File: src/rtl/decode_pkg.sv
// Shared types and helpers for the decode_sweep select decoder / sweep sequencer.
// Optional out-of-range error pulse is enabled by defining DECODE_SWEEP_ERR_EN.
package decode_pkg;

    typedef enum logic {
        IDLE  = 1'b0,
        SWEEP = 1'b1
    } state_t;

    // Ceiling log2 for parameter derivation (returns at least 1 for n >= 2).
    function automatic int clog2_f(input int n);
        int w;
        w = 0;
        for (int i = 0; i < 31; i++) begin
            if ((1 << i) < n) begin
                w = i + 1;
            end
        end
        return w;
    endfunction

endpackage

File: src/rtl/decode_onehot.sv
// Combinational index-to-one-hot converter; indices at or beyond NUM_OUT
// decode to all-zero.
module decode_onehot #(
    parameter int NUM_OUT = 8,
    parameter int IDX_W   = 4
) (
    input  logic [IDX_W-1:0]   idx_i,
    output logic [NUM_OUT-1:0] onehot_o
);

    always_comb begin
        onehot_o = '0;
        for (int i = 0; i < NUM_OUT; i++) begin
            if (idx_i == IDX_W'(i)) begin
                onehot_o[i] = 1'b1;
            end
        end
    end

endmodule

File: src/rtl/decode_sweep.sv
// Registered select-to-one-hot decoder with a built-in sweep sequencer.
// Define DECODE_SWEEP_ERR_EN to add the err_o out-of-range select pulse.
module decode_sweep
    import decode_pkg::*;
#(
    parameter  int NUM_OUT = 8,
    localparam int SEL_W   = clog2_f(NUM_OUT)
) (
    input  logic               clk_i,
    input  logic               reset_i,
    input  logic               en_i,
    input  logic [SEL_W-1:0]   sel_i,
    input  logic               sweep_start_i,
    output logic [NUM_OUT-1:0] out_o,
    output logic               busy_o,
    output logic               done_o
`ifdef DECODE_SWEEP_ERR_EN
    ,
    output logic               err_o
`endif
);

    // One extra bit so the terminal index NUM_OUT is representable even
    // when NUM_OUT is a power of two.
    localparam int IDX_W = SEL_W + 1;

    state_t               state_q, state_d;
    logic [IDX_W-1:0]     idx_q, idx_d;
    logic [NUM_OUT-1:0]   out_q, out_d;
    logic                 busy_q, busy_d;
    logic                 done_q, done_d;
    logic [IDX_W-1:0]     dec_idx;
    logic                 dec_en;
    logic [NUM_OUT-1:0]   dec_onehot;
`ifdef DECODE_SWEEP_ERR_EN
    logic                 err_q, err_d;
`endif

    decode_onehot #(
        .NUM_OUT (NUM_OUT),
        .IDX_W   (IDX_W)
    ) u_onehot (
        .idx_i    (dec_idx),
        .onehot_o (dec_onehot)
    );

    always_comb begin
        state_d = state_q;
        idx_d   = idx_q;
        busy_d  = busy_q;
        done_d  = 1'b0;
        dec_idx = '0;
        dec_en  = 1'b0;
`ifdef DECODE_SWEEP_ERR_EN
        err_d   = 1'b0;
`endif
        case (state_q)
            IDLE: begin
                // A sweep request takes priority; a coincident en is dropped.
                if (sweep_start_i) begin
                    state_d = SWEEP;
                    dec_idx = '0;
                    dec_en  = 1'b1;
                    idx_d   = IDX_W'(1);
                    busy_d  = 1'b1;
                end else if (en_i) begin
                    dec_idx = {1'b0, sel_i};
                    dec_en  = 1'b1;
`ifdef DECODE_SWEEP_ERR_EN
                    err_d   = ({1'b0, sel_i} >= IDX_W'(NUM_OUT));
`endif
                end
            end
            SWEEP: begin
                if (idx_q == IDX_W'(NUM_OUT)) begin
                    state_d = IDLE;
                    idx_d   = '0;
                    busy_d  = 1'b0;
                    done_d  = 1'b1;
                end else begin
                    dec_idx = idx_q;
                    dec_en  = 1'b1;
                    idx_d   = idx_q + IDX_W'(1);
                end
            end
            default: begin
                state_d = IDLE;
                idx_d   = '0;
                busy_d  = 1'b0;
            end
        endcase
        out_d = dec_en ? dec_onehot : '0;
    end

    always_ff @(posedge clk_i or posedge reset_i) begin
        if (reset_i) begin
            state_q <= IDLE;
            idx_q   <= '0;
            out_q   <= '0;
            busy_q  <= 1'b0;
            done_q  <= 1'b0;
        end else begin
            state_q <= state_d;
            idx_q   <= idx_d;
            out_q   <= out_d;
            busy_q  <= busy_d;
            done_q  <= done_d;
        end
    end

`ifdef DECODE_SWEEP_ERR_EN
    always_ff @(posedge clk_i or posedge reset_i) begin
        if (reset_i) begin
            err_q <= 1'b0;
        end else begin
            err_q <= err_d;
        end
    end

    assign err_o = err_q;
`endif

    assign out_o  = out_q;
    assign busy_o = busy_q;
    assign done_o = done_q;

endmodule

File: config.mk
export PLATFORM = asap7
export DESIGN_NAME = decode_sweep
export DESIGN_NICKNAME = d
export VERILOG_FILES = /design/src/rtl/decode_pkg.sv /design/src/rtl/decode_onehot.sv /design/src/rtl/decode_sweep.sv
export SDC_FILE = /design/constraint.sdc
export NUM_CORES = 1
export LEC_CHECK = 0
export BUFFER_PORTS_ARGS = -buffer_cell BUFx4_ASAP7_75t_R
export CAP_MARGIN = 30
export CORE_MARGIN = 3
export CORE_UTILIZATION = 50
export CORNER = TC
export DETAILED_ROUTE_END_ITERATION = 10
export PLACE_DENSITY_LB_ADDON = 0.08
export SYNTH_ARGS = -nofsm -noshare
export SYNTH_HDL_FRONTEND = slang
export SYNTH_SLANG_ARGS = --single-unit
File: constraint.sdc
# times in ps, capacitances in fF
create_clock -name clk_i -period 270 [get_ports clk_i]
set_clock_uncertainty 5 [all_clocks]
set_input_delay 27 -clock clk_i [delete_from_list [all_inputs] [get_ports clk_i]]
set_output_delay 27 -clock clk_i [all_outputs]
set_load 0.5 [all_outputs]
======== After elaboration in Yosys (flattened, before gate mapping) ========
Cells that the tools add are included.
storage, ports and cells
  input port bits ......................... 7
  register bits after elaboration ......... 15
  output and inout bits ................... 10
cells by class
  equality and inequality tests ........... 10
  bitwise operators ....................... 1
  muxes and demuxes ....................... 27
  $add $sub $neg .......................... 1
  reduce and logical (&&, ||, !) cells .... 2
operators with widths
  kind                 count
  $eq 4x3->1 const B   4
  $mux 1               16
  $pmux 4 s2           2
  $mux 4               3
  $eq 4x2->1 const B   2
  $mux 8               1
  $mux 3               2
  $pmux 1 s2           3
  $add 4x1->4 const B  1
  $eq 4x1->1 const B   1
  $eq 4x4->1 const B   1
  $logic_not 4->1      1
  $ne 2x1->1 const B   1
  $ne 2x2->1 const B   1
  $reduce_and 2->1     1
  $not 1->1            1

======== Longest topological paths before layout ========
  word-level depth ........................ 6
  gate-level depth with buffers ........... 5
  gate-level depth less buffers ........... 3

======== By module ========
From an unflattened synthesis, not the netlist that was laid out.
second synthesis, totals
  cell total of the unflattened synthesis .. 87
  area, all modules ....................... 11.795 µm²
modules (own cells, without submodules)
  module         area each (µm²)  times used  cells an instance  seq. area each (µm²)
  decode_sweep   10.643           1           74                 5.686
  decode_onehot  1.152            1           13                 0.000

======== Least setup slack after synthesis ========
No wires, ideal clock.
  path type ............................... register to register
  start point ............................. register idx_q[0]
  end point ............................... register out_q[1], in the netlist out_o[1]
  buffers on the path ..................... 0
  period minus slack after synthesis ...... 209.0 ps
  arrival time ............................ 182.2 ps
  stages on the path, launching flop included .. 4
  data required time ...................... 243.1 ps
  setup time .............................. 21.9 ps
  path slack .............................. 61.0 ps
  path through ............................ DFFASRHQNx1 > AND3x1 > OR3x1 > AND4x2
on the way
  word-level cells in the longest chain between the ends .. 6
RTL lines
  item                      RTL line             text
  start: declaration        decode_sweep.sv:28   logic [IDX_W-1:0] idx_q, idx_d;
  start signal: assignment  decode_sweep.sv:104  idx_q <= idx_d;
  $eq 4x4->1                decode_sweep.sv:75   if (idx_q == IDX_W'(NUM_OUT)) begin
  $mux 4                    decode_sweep.sv:75
  $pmux 4 s2                decode_sweep.sv:57   case (state_q)
  $eq 4x1->1                decode_onehot.sv:14  if (idx_i == IDX_W'(i)) begin
  $mux 1                    decode_onehot.sv:14
  $mux 8 (*)                decode_sweep.sv:92   out_d = dec_en ? dec_onehot : '0;
  named net out_d[1]        decode_sweep.sv:29   logic [NUM_OUT-1:0] out_q, out_d;
  end signal: assignment    decode_sweep.sv:105  out_q <= out_d;
  end: declaration          decode_sweep.sv:29
The timed path passes the listed nets; every way through them passes the cells marked *.
A chain may end at the register's enable or synchronous reset.

======== Final worst setup path ========
  start point ............................. register state_q
  end point ............................... register out_q[3], in the netlist out_o[3]
on the way
  word-level cells in the longest chain between the ends .. 5
RTL lines
  item                      RTL line             text
  start: declaration        decode_sweep.sv:27   state_t state_q, state_d;
  start signal: assignment  decode_sweep.sv:103  state_q <= state_d;
  $not 1->1                 --
  $pmux 4 s2                decode_sweep.sv:57
  $eq 4x2->1                decode_onehot.sv:14
  $mux 1                    decode_onehot.sv:14
  $mux 8 (*)                decode_sweep.sv:92
  named net out_d[3]        decode_sweep.sv:29
Marks and branches as above.

==> impl_metrics.ini <==
[run_status]
outcome = completed

[clocking]
post_cts_resized = 0
postCtsHoldBufs = 0
clk_path_buf_depth = 2
cts-root-buf = BUFx2
clock-sinks = 15
postCtsSetupRepairBufs = 0
post_cts_clock_slew_at_the_launch_and_capture_registers_of_the_worst_setup_and_hold_paths_ps = 26
cts_tree = done
cts_made_buffers = 3
clk-insertion-delay-late_ps = 42
cts-htree-levels = 1

[global_routing]
grtUsageTotal_pct = 2.32
grt_pass1_vias = 772
grt_max_degree = 19
grt_pass1_wl_um = 360
total_grt_overflow = 0

[worst_setup_path]
crit_arrival_ps = 251
slowest_stage = DFFASRHQNx1
setup.worst_path.end_class = register
worstPathCellList = BUFx6f -> INVx1 -> AO32x1 -> AND4x2
regToRegStartpoint = state_q$_DFF_PP0_
setup.worst_path.start = state_q$_DFF_PP0_
critPathMaxStageDelay_ps = 63
timing.critical_path.required_ps = 291
sort_of_element_at_the_start_of_the_critical_path = register
worstPathBufferInverterCount = 2
critical_path_class = reg2reg
worst_path_dominant_cell_family = flip-flops
worstPathMaxFanout = 18

[floorplan]
floorplan.initialDensity_pct = 54.9
die_height_um = 11.0
dieArea_um2 = 120
row_count = 17
design.portCount = 17
die_width_um = 11.0
core_um2 = 22.6

[power]
internal-power_mw = 0.230
netSwitchingFraction_pct = 36.1
power.share.clock_pct = 9.7
cellPowerDensity_nw_per_um2 = 23100
power.share.sequential_pct = 33.1
max-vdd-ir-drop_mv = 7.33
power_switching_mw = 0.130
power.static_leakage_nw = 10.5
power_frac_comb_pct = 57.1

[cells_and_area]
layout.cells.most_common_list = INVx1 (19), BUFx4 (16), DFFASRHQNx1 (15), TIEHIx1 (15), AND4x2 (7)
n_fill_cell = 131
post_route_cells_drive_above_1_share_pct = 40.4
synthToLayoutAreaGrowth_pct = 25.7
design.final.nets = 122
post_route_cell_area_um2 = 15.6
antenna_cells_inserted = 0
mostFrequentLayoutCell = INVx1

[sta]
maxClockFrequency_mhz = 4350
timing.final.crit_share_pct = 85.2
timing.final.hold_violations = 0
timing_max_transition_violations_final = 0
period_needed_ps = 230
worst-slew-pin-transition_ps = 122
timing.final.setup_violations = 0
grt_setup_unrepaired = false
max_slew_margin_pct = 61.8
final_total_negative_setup_slack_ps = 0

[detailed_routing]
via_per_inst = 5.28
post_drt_wl_per_cell_um = 1.45
wl_m3_um = 100
drt_wl_total_um = 215
detailroute.via_count = 781
final_antenna_net_count = 0
detailroute.wirelength.m4_um = 27
drt_drc_violations_left = 0
length_of_routed_wiring_on_m2_um = 80
highest-signal-layer = M5
drt-pass1-iter-count = 2
drt-initial-drc-count = 30

[logic_synthesis]
dominantRegCellSynth = DFFASRHQNx1
syn-cell-area_um2 = 12.4
synth_async_sr_flop_share_pct = 100
synthesis.area_per_instance_um2 = 0.151
synth.lib_cells_used.distinct = 24
synth_sequential_area_ratio_pct = 45.9
synth_warnings = 1
syn-instance-count = 82
register_bit_count_reported_by_yosys = 15

[place]
io_buffer_count = 16
placedInstanceArea_um2 = 15.3
place.detailed.hpwl_um = 180
place.gp.congestion = 0.510

[hold_path]
holdCritPathClass = in2async

[job]
timing.max_cap.violations = 0
==> registers in the layout, indices dropped and copies added (netlist names) <==
name and count:
busy_o 1, done_o 1, idx_q 4, out_o 8, state_q 1
==> power groups by stage <==
stage / clock, mW / sequential [mW] / combinational, mW
floorplan: 0 / 0.119 / 0.172
global placement: 0 / 0.121 / 0.207
detailed placement: 0 / 0.121 / 0.207
CTS: 0.0360 / 0.119 / 0.208
global route: 0.0382 / 0.121 / 0.217
finish: 0.0350 / 0.119 / 0.206
==> final timing paths <==
check	end	slack [ps]	cells after the start
worst max-delay path	out_o[3]$_DFF_PP0_	40	4
min in group clk_i	busy_o$_DFFE_PP0P_	15	2
max in group asynchronous	idx_q[2]$_DFFE_PP0P_	224	2
worst max register to register	out_o[3]$_DFF_PP0_	40	4
worst min register to register	busy_o$_DFFE_PP0P_	63	2
worst min-delay path	out_o[4]$_DFF_PP0_	12	2
==> stage by stage <==
step                      utilization [%]  worst slack (ps)  instances  hold WS, ps  power [mW]
final                                69.0              39.9        148         11.6       0.360
after global routing                 69.0              33.4        148         11.9       0.376
after CTS                            69.0              41.3        148         12.3       0.363
after detailed placement             67.7              44.0        144         63.4       0.328
after global placement               67.7              47.5        144         62.0       0.328
after floorplan                         -              61.0         96         31.5       0.291
==> routing by layer <==
| layer | vias to the layer above | track usage [%] |
|---|---|---|
| M1 | 321 | - |
| M2 | 415 | 4.62 |
| M3 | 34 | 4.34 |
| M4 | 11 | 1.70 |
| M5 | 0 | 0.659 |
| M6 | 0 | 0 |
| M7 | - | 0 |
==> synthesized netlist by cell type (2+ instances only) <==
| cell type | number | area, um2 |
|---|---|---|
| AND2x2 | 4 | 0.350 |
| AND3x1 | 4 | 0.350 |
| AND4x2 | 7 | 0.816 |
| AO21x1 | 3 | 0.262 |
| AO32x1 | 3 | 0.350 |
| DFFASRHQNx1 | 15 | 5.69 |
| INVx1 | 19 | 0.831 |
| NAND2x1 | 2 | 0.175 |
| NAND2x2 | 2 | 0.292 |
| NOR2x1 | 2 | 0.175 |
| OA21x2 | 2 | 0.204 |
| OA31x2 | 4 | 0.875 |
| OR2x2 | 3 | 0.262 |
| OR3x1 | 2 | 0.175 |
==> cells by family (layout without fill, tap and decap cells) <==
family | count (synthesis) | in the layout | synth area share [%]
compound gates | 15 | 15 | 17.1
xor+xnor | 2 | 2 | 2.59
buf+inv | 22 | 40 | 10.7
flops | 15 | 15 | 45.9
other cells | 1 | 15 | 0.353
simple gates | 27 | 27 | 23.3
==> final cells by class <==
type	instances	area [um2]	area share [%]
clock buffer	4	0.292	1.87
inverter	19	0.831	5.34
multi-input combinational	44	5.32	34.2
sequential	15	5.69	36.6
tap	34	0.991	6.37
tie	15	0.656	4.22
timing repair buffer	17	1.78	11.4
Note: power is estimated with default switching activity, not from simulation.
